$ cat config.mk
export PLATFORM = asap7
export DESIGN_NAME = score_record_scheduler
export DESIGN_NICKNAME = d
export VERILOG_FILES = /design/src/rtl/score_record_scheduler.sv
export SDC_FILE = /design/constraint.sdc
export NUM_CORES = 1
export LEC_CHECK = 0
export ABC_AREA = 1
export BUFFER_PORTS_ARGS = -buffer_cell BUFx4_ASAP7_75t_R
export CAP_MARGIN = 5
export CORE_MARGIN = 1
export CORE_UTILIZATION = 40
export CORNER = BC
export CTS_BUF_LIST = BUFx16f_ASAP7_75t_R
export CTS_CLUSTER_DIAMETER = 20
export DETAILED_ROUTE_END_ITERATION = 8
export SYNTH_ARGS = -nofsm -noshare
export SYNTH_HDL_FRONTEND = slang
export SYNTH_SLANG_ARGS = --single-unit
$ cat constraint.sdc
# times in ps, capacitances in fF
create_clock -name clk -period 780 [get_ports clk]
set_input_delay 156 -clock clk [delete_from_list [all_inputs] [get_ports clk]]
set_output_delay 156 -clock clk [all_outputs]
set_load 10 [all_outputs]
$ cat src/rtl/score_record_scheduler.sv
// -----------------------------------------------------------------------------
// score_record_scheduler
//
// Sequential owner of the 4 users x 4 songs score record store used by
// learning mode. Score commits from the learning engine, store clears and
// per-user average recomputes all share the single store through one FSM.
// Each user's average is built over four accumulate cycles and a truncating
// divide by 4 rather than with a combinational 4-way add.
//
// Ports:
//   clk           system clock
//   rst           synchronous active-high reset (control and outputs only,
//                 the record store itself is only zeroed by clear)
//   commit        level, high while learning is finished; 0->1 edge commits
//   commit_user   user of the commit
//   commit_song   song of the commit
//   commit_score  score to record
//   clear         single-cycle pulse, zeroes all 16 records
//   sel_user      user selected for display
//   sel_song      song selected for display
//   rec_score     registered record[{sel_user,sel_song}], 1-cycle latency
//   avg_score     average of the 4 records of avg_user
//   avg_user      user that avg_score belongs to
//   avg_valid     avg_score is current for avg_user
//   busy          FSM not in IDLE
// -----------------------------------------------------------------------------
module score_record_scheduler #(
    parameter int SCORE_W   = 41,
    parameter bit KEEP_BEST = 1'b0
) (
    input  logic               clk,
    input  logic               rst,
    input  logic               commit,
    input  logic [1:0]         commit_user,
    input  logic [1:0]         commit_song,
    input  logic [SCORE_W-1:0] commit_score,
    input  logic               clear,
    input  logic [1:0]         sel_user,
    input  logic [1:0]         sel_song,
    output logic [SCORE_W-1:0] rec_score,
    output logic [SCORE_W-1:0] avg_score,
    output logic [1:0]         avg_user,
    output logic               avg_valid,
    output logic               busy
);

    localparam int ACC_W = SCORE_W + 2;

    typedef enum logic [2:0] {
        S_IDLE = 3'd0,
        S_CLR  = 3'd1,
        S_WR   = 3'd2,
        S_ACC  = 3'd3,
        S_OUT  = 3'd4
    } state_t;

    // Truncating divide by 4 of the 4-entry sum.
    function automatic logic [SCORE_W-1:0] div4(input logic [ACC_W-1:0] sum);
        return SCORE_W'(sum >> 2);
    endfunction

    state_t             state_q, state_d;
    logic               pending_q, pending_d;
    logic               commit_prev_q, commit_prev_d;   // registered commit level
    logic [1:0]         slot_user_q, slot_user_d;       // commit waiting for / in WR
    logic [1:0]         slot_song_q, slot_song_d;
    logic [SCORE_W-1:0] slot_score_q, slot_score_d;
    logic [3:0]         idx_q, idx_d;                   // CLR entry / ACC song index
    logic [ACC_W-1:0]   acc_q, acc_d;
    logic [1:0]         acc_user_q, acc_user_d;
    logic [1:0]         sel_prev_q, sel_prev_d;
    logic               sel_prev_vld_q, sel_prev_vld_d; // 0 = reset marker
    logic [SCORE_W-1:0] rec_score_q, rec_score_d;
    logic [SCORE_W-1:0] avg_score_q, avg_score_d;
    logic [1:0]         avg_user_q, avg_user_d;
    logic               avg_valid_q, avg_valid_d;

    logic [SCORE_W-1:0] store_q [16];
    logic               st_we;
    logic [3:0]         st_waddr;
    logic [SCORE_W-1:0] st_wdata;

    logic commit_edge;
    logic sel_mismatch;
    logic enter_acc;
    logic out_done;

    assign commit_edge  = commit & ~commit_prev_q;
    // Until the first OUT, sel_prev holds no user, so a recompute is owed.
    assign sel_mismatch = ~sel_prev_vld_q | (sel_user != sel_prev_q);

    // ---------------------------------------------------------------------
    // State register
    // ---------------------------------------------------------------------
    always_ff @(posedge clk) begin
        if (rst) begin
            state_q <= S_IDLE;
        end else begin
            state_q <= state_d;
        end
    end

    // ---------------------------------------------------------------------
    // Next-state logic; clear preempts every state, including CLR itself.
    // ---------------------------------------------------------------------
    always_comb begin
        state_d = state_q;
        unique case (state_q)
            S_IDLE: begin
                if (clear) begin
                    state_d = S_CLR;
                end else if (commit_edge || pending_q) begin
                    state_d = S_WR;
                end else if (sel_mismatch) begin
                    state_d = S_ACC;
                end
            end
            S_CLR: begin
                if (clear) begin
                    state_d = S_CLR;
                end else if (idx_q == 4'd15) begin
                    state_d = S_ACC;
                end
            end
            S_WR:  state_d = clear ? S_CLR : S_ACC;
            S_ACC: begin
                if (clear) begin
                    state_d = S_CLR;
                end else if (idx_q == 4'd3) begin
                    state_d = S_OUT;
                end
            end
            S_OUT:   state_d = clear ? S_CLR : S_IDLE;
            default: state_d = S_IDLE;
        endcase
    end

    // ---------------------------------------------------------------------
    // Datapath and output next values
    // ---------------------------------------------------------------------
    always_comb begin
        commit_prev_d  = commit;
        pending_d      = pending_q;
        slot_user_d    = slot_user_q;
        slot_song_d    = slot_song_q;
        slot_score_d   = slot_score_q;
        idx_d          = idx_q;
        acc_d          = acc_q;
        acc_user_d     = acc_user_q;
        sel_prev_d     = sel_prev_q;
        sel_prev_vld_d = sel_prev_vld_q;
        avg_score_d    = avg_score_q;
        avg_user_d     = avg_user_q;
        avg_valid_d    = avg_valid_q;
        rec_score_d    = store_q[{sel_user, sel_song}];
        st_we          = 1'b0;
        st_waddr       = idx_q;
        st_wdata       = '0;

        enter_acc = (state_d == S_ACC) && (state_q != S_ACC);
        // OUT only publishes when it is not being aborted by clear.
        out_done  = (state_q == S_OUT) && (state_d == S_IDLE);

        // Index restarts on every state change and on every clear.
        if ((state_d != state_q) || clear) begin
            idx_d = '0;
        end else if ((state_q == S_CLR) || (state_q == S_ACC)) begin
            idx_d = idx_q + 4'd1;
        end

        // A commit edge is captured unless clear wins or the store is
        // being wiped; in IDLE it goes straight to WR, otherwise it waits.
        if (commit_edge && !clear && (state_q != S_CLR)) begin
            slot_user_d  = commit_user;
            slot_song_d  = commit_song;
            slot_score_d = commit_score;
        end

        if (clear) begin
            pending_d = 1'b0;
        end else if ((state_q == S_IDLE) && (state_d == S_WR)) begin
            pending_d = 1'b0;
        end else if (commit_edge && (state_q != S_IDLE) && (state_q != S_CLR)) begin
            pending_d = 1'b1;
        end

        if (state_q == S_CLR) begin
            st_we    = 1'b1;
            st_waddr = idx_q;
            st_wdata = '0;
        end else if ((state_q == S_WR) && !clear) begin
            st_waddr = {slot_user_q, slot_song_q};
            st_wdata = slot_score_q;
            st_we    = !KEEP_BEST || (slot_score_q > store_q[{slot_user_q, slot_song_q}]);
        end

        // After a write the committed user is averaged, otherwise sel_user.
        if (enter_acc) begin
            acc_d      = '0;
            acc_user_d = (state_q == S_WR) ? slot_user_q : sel_user;
        end else if (state_q == S_ACC) begin
            acc_d = acc_q + ACC_W'(store_q[{acc_user_q, idx_q[1:0]}]);
        end

        if (out_done) begin
            avg_score_d    = div4(acc_q);
            avg_user_d     = acc_user_q;
            sel_prev_d     = acc_user_q;
            sel_prev_vld_d = 1'b1;
        end

        if ((state_d == S_CLR) || enter_acc) begin
            avg_valid_d = 1'b0;
        end else if (out_done) begin
            avg_valid_d = 1'b1;
        end else if ((state_q == S_IDLE) && (sel_user != avg_user_q)) begin
            avg_valid_d = 1'b0;
        end
    end

    // ---------------------------------------------------------------------
    // FSM outputs
    // ---------------------------------------------------------------------
    always_comb begin
        busy = (state_q != S_IDLE);
    end

    assign rec_score = rec_score_q;
    assign avg_score = avg_score_q;
    assign avg_user  = avg_user_q;
    assign avg_valid = avg_valid_q;

    always_ff @(posedge clk) begin
        if (rst) begin
            pending_q      <= 1'b0;
            commit_prev_q  <= 1'b0;
            idx_q          <= '0;
            sel_prev_q     <= '0;
            sel_prev_vld_q <= 1'b0;
            rec_score_q    <= '0;
            avg_score_q    <= '0;
            avg_user_q     <= '0;
            avg_valid_q    <= 1'b0;
        end else begin
            pending_q      <= pending_d;
            commit_prev_q  <= commit_prev_d;
            idx_q          <= idx_d;
            sel_prev_q     <= sel_prev_d;
            sel_prev_vld_q <= sel_prev_vld_d;
            rec_score_q    <= rec_score_d;
            avg_score_q    <= avg_score_d;
            avg_user_q     <= avg_user_d;
            avg_valid_q    <= avg_valid_d;
        end
    end

    // Data registers: no reset, they are always loaded before use.
    always_ff @(posedge clk) begin
        slot_user_q  <= slot_user_d;
        slot_song_q  <= slot_song_d;
        slot_score_q <= slot_score_d;
        acc_q        <= acc_d;
        acc_user_q   <= acc_user_d;
    end

    // Record store: survives rst, zeroed only through CLR.
    always_ff @(posedge clk) begin
        if (st_we) begin
            store_q[st_waddr] <= st_wdata;
        end
    end

endmodule
* Yosys cells after proc, flatten, opt, wreduce, memory -nomap -nowiden
Memories as Yosys holds them, arrays and structs flattened. A register that Yosys moved wholly into a read port is not among the register bits. Index checks and enable logic that the tools add are counted.
Word-level totals: RAM bits 656, bits of input ports 53, flip-flop bits (word level) 144, memories kept 1
Cells by class: add/sub/neg operators 2, equal/unequal tests 13, mux-type cells 21, bitwise gates (word level) 4, reduce and logical (&&, ||, !) cells 21
Memory list:
- store_q | depth 16, width 41, rd ports 2, clocked after memory_dff 1, wr ports 1, RTL line 78 | logic [SCORE_W-1:0] store_q [16];
Operator list (number):
- $mux 41 | 2
- $add 43x41->43 | 1
- $mux 3 | 7
- $pmux 3 s5 | 1
- $eq 3x2->1 const B | 4
- $logic_and 1x1->1 | 9
- $mux 4 | 2
- $mux 1 | 7
- $eq 3x1->1 const B | 2
- $logic_not 3->1 | 2
- $add 4x1->4 const B | 1
- $eq 4x2->1 const B | 1
- $eq 4x4->1 const B | 1
- $logic_or 1x1->1 | 4
- $mux 2 | 2
- $reduce_or 2->1 | 2
- $eq 3x3->1 const B | 1
- $ne 3x1->1 const B | 1
- $ne 3x2->1 const B | 1
- $ne 3x3->1 | 1
- $reduce_bool 3->1 | 1
- $reduce_or 3->1 | 1
- $ne 2x2->1 | 1
- $not 1->1 | 2
- other kinds (4) | 4

* Logic depth before layout (Yosys ltp)
Gate-level depths: netlist of the first run.
depth in word-level cells 10, gate-level depth with buffers 22, mapped depth without buffers 19

* Least setup slack after synthesis of the first run
No wires, ideal clock.
kind in2reg, from in sel_user[1], to reg acc_q[40], required time 764.7 ps, setup time 15.3 ps, setup slack 374.6 ps, arrival time 390.1 ps, cell stages on the path 14, path buffers 3, cell sequence BUFx2 -> XNOR2x2 -> NOR2x1 -> NAND2x1 -> OA211x2 -> OR4x1 -> NOR2x1 -> INVx1 -> NAND2x1 -> NOR2x1 -> BUFx2 -> BUFx2 -> AO21x1 -> AOI21x1
Between the ends: longest elaborated chain between the ends 8
RTL lines:
- start: declaration | RTL line 38 | input logic [1:0] sel_user,
- $ne 2x2->1
- $or 1x1->1 | RTL line 90 | assign sel_mismatch = ~sel_prev_vld_q | (sel_user != sel_prev_q);
- $mux 3 | RTL line 114 | end else if (sel_mismatch) begin
- $mux 3 | RTL line 112 | end else if (commit_edge || pending_q) begin
- $mux 3 | RTL line 110 | if (clear) begin
- $pmux 3 s5 | RTL line 108 | unique case (state_q)
- $eq 3x2->1 | RTL line 160 | enter_acc = (state_d == S_ACC) && (state_q != S_ACC);
- $logic_and 1x1->1 | RTL line 160
- end signal: assignment | RTL line 262 | acc_q <= acc_d;
- end: declaration | RTL line 69 | logic [ACC_W-1:0] acc_q, acc_d;
Every way passes these cells. A chain may end at the register's enable or synchronous reset.

* Worst setup path after layout of the first run
from reg idx_q[1], to reg acc_q[31]
Between the ends: longest elaborated chain between the ends 6, elaborated cells on any way between the ends 11, those cells by class add/sub: 1; eq/ne: 3; mux: 5; reduce/logical: 1; memory: 1
RTL lines:
- start: declaration | RTL line 68 | logic [3:0] idx_q, idx_d;
- start signal: assignment | RTL line 247 | idx_q <= idx_d;
- parallel branches: the longest is 6 deep, another holds $add 43x41->43
Parallel ways; which one is timed is not known.

==> results of run 1 <==
[registers in the layout, indices dropped and copies added, names as in the netlist]
name,flops
slot_score_q,41
rec_score,41
slot_user_q,2
state_q,3
avg_valid,1
slot_song_q,2
commit_prev_q,1
acc_user_q,2
pending_q,1
sel_prev_vld_q,1
idx_q,4
avg_user,2
store_q,656
acc_q,43
avg_score,41
[report_power, final]
| group | leakage (nW) | internal (W) | switching, W |
|---|---|---|---|
| Combinational | 339 | 0.00130 | 0.00187 |
| Sequential | 118 | 0.00218 | 0.000337 |
| Clock | 19.0 | 0.000641 | 0.000643 |
[logic make-up (layout without fill, tap and decap cells)]
kind of cell | after synthesis | count (layout)
compound gates | 2733 | 2733
simple gates | 1755 | 1755
buf+inv | 1063 | 898
flops | 841 | 841
xor+xnor | 49 | 49
fa+ha+maj | 2 | 2
[routing by layer]
metal,track usage,part of all wire
M7,0,0
M6,0,0.00036
M5,0.01384,0.015
M4,0.03988,0.13
M3,0.2449,0.46
M2,0.3080,0.40
[through the flow]
stage	setup WS, ps	hold WS, ps	utilization
after floorplan	374.6	35.13	-
after global placement	249.1	36.57	0.3997
after detailed placement	233.5	36.42	0.3997
after CTS	264.6	36.66	0.4105
after global routing	223.0	37.28	0.4111
final	235.3	36.52	0.4111
[worst min-delay path by stage]
stage | startpoint | to | cells past startpoint
after global placement | avg_score[39] | avg_score[39] | 1
after global routing | avg_score[39] | avg_score[39] | 1
final | avg_score[39] | avg_score[39] | 1
after detailed placement | avg_score[39] | avg_score[39] | 1
after CTS | avg_score[39] | avg_score[39] | 1
after floorplan | avg_score[38] | avg_score[38] | 1
[final cells by class]
| cell class | instances | area, um2 | share of cell area |
|---|---|---|---|
| clock buffers | 53 | 17.00 | 0.02210 |
| clock inverters | 34 | 3.208 | 0.004171 |
| inverters | 554 | 24.67 | 0.03208 |
| multi-input cells | 4539 | 439.5 | 0.5714 |
| flip-flops and latches | 841 | 245.4 | 0.3190 |
| well taps | 401 | 11.69 | 0.01520 |
| repair buffers | 257 | 27.69 | 0.03600 |
[Yosys cell counts (all sizes together), types with 2 or more instances]
cell type / instances / area share
OAI22: 5 / 0.00097
XNOR2: 5 / 0.0011
NOR3: 12 / 0.0026
AND2: 49 / 0.0057
AND3: 124 / 0.014
OR2: 3 / 0.00035
DFFHQN: 841 / 0.33
XOR2: 44 / 0.0095
OAI21: 463 / 0.072
AOI22: 22 / 0.0043
AO221: 15 / 0.0029
AO31: 4 / 0.0012
OA211: 5 / 0.00078
AOI211: 2 / 0.00047
OA21: 238 / 0.032
OR4: 3 / 0.00041
AOI21: 416 / 0.065
NAND2: 262 / 0.032
NAND3: 35 / 0.0075
NOR2: 1265 / 0.15
BUF: 509 / 0.058
OA22: 6 / 0.0012
INV: 554 / 0.033
AO21: 1557 / 0.18
[critical path: stages, from the launching register on]
cell      delay [ps]
DFFHQNx3          85
BUFx3             56
BUFx6f            37
OAI21x1           25
AOI21x1           14
OAI21x1           13
NAND2x2           28
XOR2x2            38
NOR2x2            14
NAND2x1           16
INVx1             11
AND2x2            18
AOI21x1           16
OAI21x1           21
AOI21x1           14
AOI21x1            9
AOI21x1           13
==> flow_summary.yaml, run 1 <==
timing:
  finalMaxSlewViolations: 9
  fmax_mhz: 1836
  rsz0062_at_grt: "no"
  hold_viol: 0
  tightest_slew_ps: 324.0
  slew_headroom: -0.01261
  skew_ps: 11.13
  post-route-min-period_ps: 544.7
  finalCritPeriodShare: 0.6984
  setup_viol: 0
  final.setup.tns_ps: 0
clock_network:
  post_cts_resized: 0
  clk_latency_ps: 74
  cts_setup_buffers: 0
  h-tree-depth: 2
  clk_path_buf_depth: 3
  cts.sinks: 841
  cts_root_buf: "BUFx16f"
  cts_tree: "done"
  numCtsBuffers: 48
  ctsHoldBuffers: 0
  clkTransAtPathRegs_ps: 18
yosys:
  syn_area_um2: 752.0
  synth_nets: 6497
  synth.distinct_cells: 42
  synth_compound_area_frac: 0.3616
  synth.yosys.warnings: 1
  ys_ff_latch: 841
  synth_async_sr_flop_share: 0
  synth_fa_ha_area_frac: 0.0004459
  ys_seq_area_frac: 0.3261
  netlist_instances: 6443
  yosys.area_share.simple: 0.2107
  syn-mean-instance-area_um2: 0.1167
  synth_comb_area_leader: "compound AO/OA/AOI/OAI gates"
  synth_xor_area_frac: 0.01055
  synth-main-ff-cell: "DFFHQNx1"
worst_setup_path:
  crit_arrival_ps: 600
  reg2reg_from: "idx_q[1]"
  r2r_slack_ps: 235
  cp-startpoint: "idx_q[1]"
  endpoint_kind: "flip-flop"
  cp-endpoint: "acc_q[31]"
  required_ps: 835
  crit_type: "reg2reg"
  cp-start-kind: "flip-flop"
  worstPathMaxFanout: 48
  worstRegToRegCells: 16
  r2r-end: "acc_q[31]"
power_and_ir_drop:
  leakage_nw: 476.5
  p_total_w: 0.006969
  power_density_mw_per_mm2: 9062
  vdd_ir_drop_max_v: 0.003365
route:
  drt-wirelength-per-cell_um: 3.303
  wl_m2_um: 8730
  vias: 56690
  postRouteAntennaNets: 0
  routed_via_density: 8.487
  wl_um: 22060
  wl_m3_um: 10200
  dr.pass1.iters: 4
  drc: 0
  m4_length_um: 2779
  dr.first_iter.drc_count: 1078
global_routing:
  grt_pass1_wl_um: 31270
  grt.overflow.total: 0
  grt_start_max_net_pins: 97
  grt_pass1_vias: 48080
  grt_usage: 0.1244
place:
  dpl.cell_count: 6588
  place_congestion: 0.5884
  hpwl_um: 13990
  io_buffers: 138
  placed_area_um2: 747.8
floorplan:
  start_util: 0.4019
  pin_count: 139
  fp.dieW_um: 45.36
  core_area_mm2: 0.001871
  dieArea_mm2: 0.002057
  rows: 160
  fp.dieH_um: 45.36
final_layout:
  antennaDiodeCount: 0
  area_delta_synth_final_pct: 2.278
  layout_commonest_cell: "AO21x1"
  fin_area_um2: 769.1
  fillers: 9439
  final_cells: 6679
  drive_above_1_share: 0.1187
  most-common-layout-cells: "AO21x1 (1557), NOR2x1 (1239), DFFHQNx1 (837)"
  num-nets-final: 6295
run:
  drv_cap: 0
outcome:
  violations: "slew limit"
  status: "complete, but fails checks"
min_path:
  hold_class: "reg2reg"
(Power assumes the default switching activity.)
==> inputs of run 2 (changes only) <==
Clock period 780 ps to 439 ps, I/O delays scaled along.
==> flow_summary.yaml, run 2 (synthesized netlist as in run 1, its figures left out) <==
clock_network:
  cts_root_buf: "BUFx16f"
  h-tree-depth: 2
  post_cts_resized: 0
  clkTransAtPathRegs_ps: 15
  cts_tree: "done"
  cts.sinks: 841
  cts_setup_buffers: 0
  ctsHoldBuffers: 0
  clk_latency_ps: 75
  numCtsBuffers: 48
  clk_path_buf_depth: 3
worst_setup_path:
  reg2reg_from: "idx_q[0]"
  r2r_slack_ps: 13
  crit_arrival_ps: 485
  crit_type: "reg2reg"
  cp-start-kind: "flip-flop"
  cpMaxStageDelayCell: "DFFHQNx3"
  worstRegToRegCells: 16
  crit_family: "simple AND/OR/NAND/NOR gates"
  worstPathMaxFanout: 55
  cp.buffers_inverters: 2
  r2r-end: "acc_q[21]"
  required_ps: 498
  path_cells: "BUFx6f > BUFx24 > NOR2x1 > OAI21x1 > AOI21x1 > OAI21x1 > NAND3x1 > NAND2x2 > NOR2x1 > NAND2x1 > NOR2x1 > NAND2x1 > NAND2x1 > AOI21x1 > XOR2x2 > OA21x2"
  critPathMaxStageDelay_ps: 60
  endpoint_kind: "flip-flop"
min_path:
  hp-start: "commit_song[0]"
  hold_depth: 2
  hold_class: "in2reg"
  min_to: "slot_song_q[0]"
floorplan:
  fp.dieH_um: 45.36
  start_util: 0.4019
  fp.dieW_um: 45.36
  dieArea_mm2: 0.002057
  pin_count: 139
  core_area_mm2: 0.001871
  rows: 160
run:
  drv_cap: 0
timing:
  setup_viol: 0
  hold-worst-slack_ps: 33.72
  rsz0062_at_grt: "no"
  post-route-min-period_ps: 426.2
  slew_headroom: 0.1922
  hold_viol: 0
  final.setup.tns_ps: 0
  tightest_slew_ps: 258.5
  fmax_mhz: 2346
  finalCritPeriodShare: 0.9709
  finalMaxSlewViolations: 0
  skew_ps: 11.63
global_routing:
  grt_usage: 0.1249
  busiest_layer: "M2"
  use_m2: 0.3174
  grtUsagem4: 0.03741
  grt.overflow.total: 0
  grt_start_max_net_pins: 86
  use_m3: 0.2428
  grt_pass1_wl_um: 31410
  grt_pass1_vias: 48150
route:
  wl_m3_um: 10170
  vias: 56840
  dr.first_iter.drc_count: 1071
  wl_um: 22140
  wl_m2_um: 8941
  postRouteAntennaNets: 0
  drt-wirelength-per-cell_um: 3.268
  routed_via_density: 8.390
  drc: 0
  dr.pass1.iters: 4
  m4_length_um: 2741
final_layout:
  layout_commonest_cell: "AO21x1"
  area_delta_synth_final_pct: 3.641
  largestRegisters: "store_q: 656 flops, acc_q: 43 flops"
  num-nets-final: 6392
  largest_register: "store_q"
  drive_above_1_share: 0.1321
  largest_reg_flops: 656
  most-common-layout-cells: "AO21x1 (1557), NOR2x1 (1239), DFFHQNx1 (837)"
  antennaDiodeCount: 0
power_and_ir_drop:
  power_density_mw_per_mm2: 15900
  vdd_ir_drop_max_v: 0.005832
  p_total_w: 0.01239
  leakage_nw: 490.3
place:
  place_congestion: 0.6033
  hpwl_um: 14870
  io_buffers: 138
outcome:
  status: "finished clean"
run 2: cell types whose count changed in the layout (fill, tap and decap cells not counted), moves of 2 or more:
cell / before / now
INVx3: 8 / 12
INVx5: 3 / 1
BUFx6f: 42 / 95
BUFx3: 74 / 121
BUFx16f: 55 / 53
run 2: stage by stage:
step	instances	worst slack [ps]	utilization	cell area, um2
after floorplan	6443	89.47	-	752.0
after global placement	6689	42.35	0.4063	760.1
after detailed placement	6689	42.30	0.4063	760.1
after CTS	6775	41.10	0.4166	779.4
after global routing	6775	6.558	0.4166	779.4
final	6775	12.76	0.4166	779.4
run 2: worst max-delay path by stage:
stage | start | end | slack, ps | cells after the start
3_5_place_dp | idx_q[1] | acc_q[22] | 42 | 16
5_1_grt | idx_q[0] | acc_q[24] | 7 | 18
4_1_cts | idx_q[1] | acc_q[26] | 41 | 17
3_3_place_gp | idx_q[1] | acc_q[22] | 42 | 16
6_report | idx_q[0] | acc_q[21] | 13 | 16
2_1_floorplan | idx_q[0] | acc_q[40] | 89 | 19
run 2: area by class of cell:
class / count / area (um2)
multi-input combinational: 4539 / 439.5
fill: 9374 / 1092
clock inverter: 33 / 2.289
clock buffer: 53 / 17.00
timing repair buffer: 354 / 38.86
tap: 401 / 11.69
inverter: 554 / 24.67
sequential: 841 / 245.4
run 2: per-layer routing:
metal | vias up | part of all wire
M6 | 0 | 0
M5 | 0 | 0.013
M3 | 3718 | 0.46
M1 | 21070 | -
M2 | 31840 | 0.40
M4 | 214 | 0.12
M7 | - | 0
run 2: report_power, final:
| part | internal (W) | switching, W |
|---|---|---|
| combinational | 0.00230 | 0.00338 |
| sequential | 0.00388 | 0.000586 |
| clock | 0.00113 | 0.00112 |
run 2: worst register-to-register path, delay by kind of cell (launching register included):
family          cells  stage delay [ps]
simple gates        8              192
compound gates      5               85
flops               1               60
xor+xnor            1               27
buf+inv             2               51
==> inputs of run 3 (changes only) <==
Clock period 439 ps to 430 ps, I/O delays scaled along.
==> flow_summary.yaml, run 3 (synthesized netlist as in run 1, its figures left out) <==
worst_setup_path:
  required_ps: 488
  cpMaxStageDelayCell: "DFFHQNx3"
  worstRegToRegCells: 16
  cp.buffers_inverters: 3
  crit_type: "reg2reg"
  r2r_slack_ps: 17
  path_cells: "INVx8 > BUFx24 > NOR2x1 > OAI21x1 > AND3x1 > NOR2x1 > OAI21x1 > NAND2x2 > NOR2x2 > NAND2x1 > INVx1 > AND2x2 > AOI21x1 > OAI21x1 > XOR2x1 > OA21x2"
  reg2reg_from: "idx_q[0]"
  worstPathMaxFanout: 38
  crit_arrival_ps: 471
  critPathMaxStageDelay_ps: 60
  endpoint_kind: "flip-flop"
  r2r-end: "acc_q[23]"
  crit_cells: 16
  cp-start-kind: "flip-flop"
  cpMostUsedCell: "OAI21x1"
  crit_family: "simple AND/OR/NAND/NOR gates"
timing:
  skew_ps: 10.99
  rsz0062_at_grt: "no"
  setup_viol: 0
  finalMaxSlewViolations: 0
  finalCritPeriodShare: 0.9605
  fmax_mhz: 2421
  slew_headroom: 0.2224
  post-route-min-period_ps: 413.0
  hold_viol: 0
  tightest_slew_ps: 248.8
  hold-worst-slack_ps: 32.92
  final.setup.tns_ps: 0
clock_network:
  cts.sinks: 841
  cts_tree: "done"
  clk_latency_ps: 74
  h-tree-depth: 2
  clk_path_buf_depth: 3
  clkTransAtPathRegs_ps: 15
  ctsHoldBuffers: 0
  numCtsBuffers: 48
  cts_setup_buffers: 0
  cts_root_buf: "BUFx16f"
  post_cts_resized: 0
floorplan:
  fp.dieH_um: 45.36
  core_area_mm2: 0.001871
  pin_count: 139
  dieArea_mm2: 0.002057
  start_util: 0.4019
  rows: 160
  fp.dieW_um: 45.36
min_path:
  hold_depth: 2
  min_to: "slot_song_q[1]"
  hold_class: "in2reg"
  hp-start: "commit_song[1]"
power_and_ir_drop:
  p_seq_frac: 0.358
  p_total_w: 0.01270
  p_comb_frac: 0.459
  leakage_nw: 492.6
  p_int_w: 0.007501
  pwr-share-clk: 0.183
  vdd_ir_drop_max_v: 0.006472
  netSwitchingFraction: 0.4093
  p_sw_w: 0.005199
  power_density_mw_per_mm2: 16250
final_layout:
  area_delta_synth_final_pct: 3.926
  finalCoreUtilization: 0.4177
  fin_area_um2: 781.5
  num-nets-final: 6402
  most-common-layout-cells: "AO21x1 (1557), NOR2x1 (1239), DFFHQNx1 (837)"
  largestRegisters: "store_q: 656 flops, acc_q: 43 flops"
  drive_above_1_share: 0.1327
  layout_commonest_cell: "AO21x1"
  largest_register: "store_q"
  antennaDiodeCount: 0
  largest_reg_flops: 656
route:
  dr.pass1.iters: 6
  drt-wirelength-per-cell_um: 3.264
  vias: 56990
  drc: 0
  dr.first_iter.drc_count: 1201
  wl_m2_um: 8887
  wl_um: 22140
  wl_m3_um: 10100
  m4_length_um: 2766
  routed_via_density: 8.403
  postRouteAntennaNets: 0
global_routing:
  grt_usage: 0.1250
  grt_pass1_vias: 48610
  grt.overflow.total: 0
  grt_pass1_wl_um: 31460
  grt_start_max_net_pins: 86
outcome:
  status: "finished clean"
place:
  place_congestion: 0.5948
  placed_area_um2: 761.5
  hpwl_um: 14980
  io_buffers: 138
run:
  drv_cap: 0
[run 3: worst max-delay path by stage]
stage | start | to | slack (ps)
after floorplan | idx_q[0] | acc_q[40] | 80
after global placement | idx_q[0] | acc_q[13] | 33
after detailed placement | idx_q[0] | acc_q[17] | 34
after CTS | idx_q[0] | acc_q[24] | 32
after global routing | idx_q[0] | acc_q[22] | 10
final | idx_q[0] | acc_q[23] | 17
[run 3: final cells by class]
cell class                 instances  area, um2
clock buffer                      54      17.32
inverter                         554      24.67
clock inverter                    29      2.712
multi-input combinational       4539      439.5
fill                            9299       1089
tap                              401      11.69
timing repair buffer             364      40.26
sequential                       841      245.4
[run 3: power by group through the flow]
stage                     Combinational, W  Sequential, W  Clock (W)
after floorplan                    0.00502        0.00457          0
after global placement             0.00575        0.00465          0
after detailed placement           0.00577        0.00464          0
after CTS                          0.00579        0.00455    0.00235
after global routing               0.00605        0.00458    0.00243
final                              0.00583        0.00455    0.00233
[run 3: stage by stage]
step,setup WS [ps],instances
after floorplan,80.47,6443
after global placement,32.82,6699
after detailed placement,33.59,6699
after CTS,31.76,6782
after global routing,9.884,6782
final,16.98,6782
[run 3: routing by layer]
layer  GRT usage  up-vias  share of wire
M1             -    21080              -
M2        0.3152    31950           0.40
M3        0.2400     3691           0.46
M4       0.04043      264           0.12
M5       0.01547        2          0.017
M6             0        0              0
M7             0        -              0
[run 3: worst register-to-register path: stages, from the launching register on]
cell      delay [ps]
DFFHQNx3          60
INVx8             21
BUFx24            33
NOR2x1            59
OAI21x1           18
AND3x1            26
NOR2x1            14
OAI21x1           24
NAND2x2           15
NOR2x2            14
NAND2x1           11
INVx1             12
AND2x2            16
AOI21x1           13
OAI21x1           26
XOR2x1            20
OA21x2            17
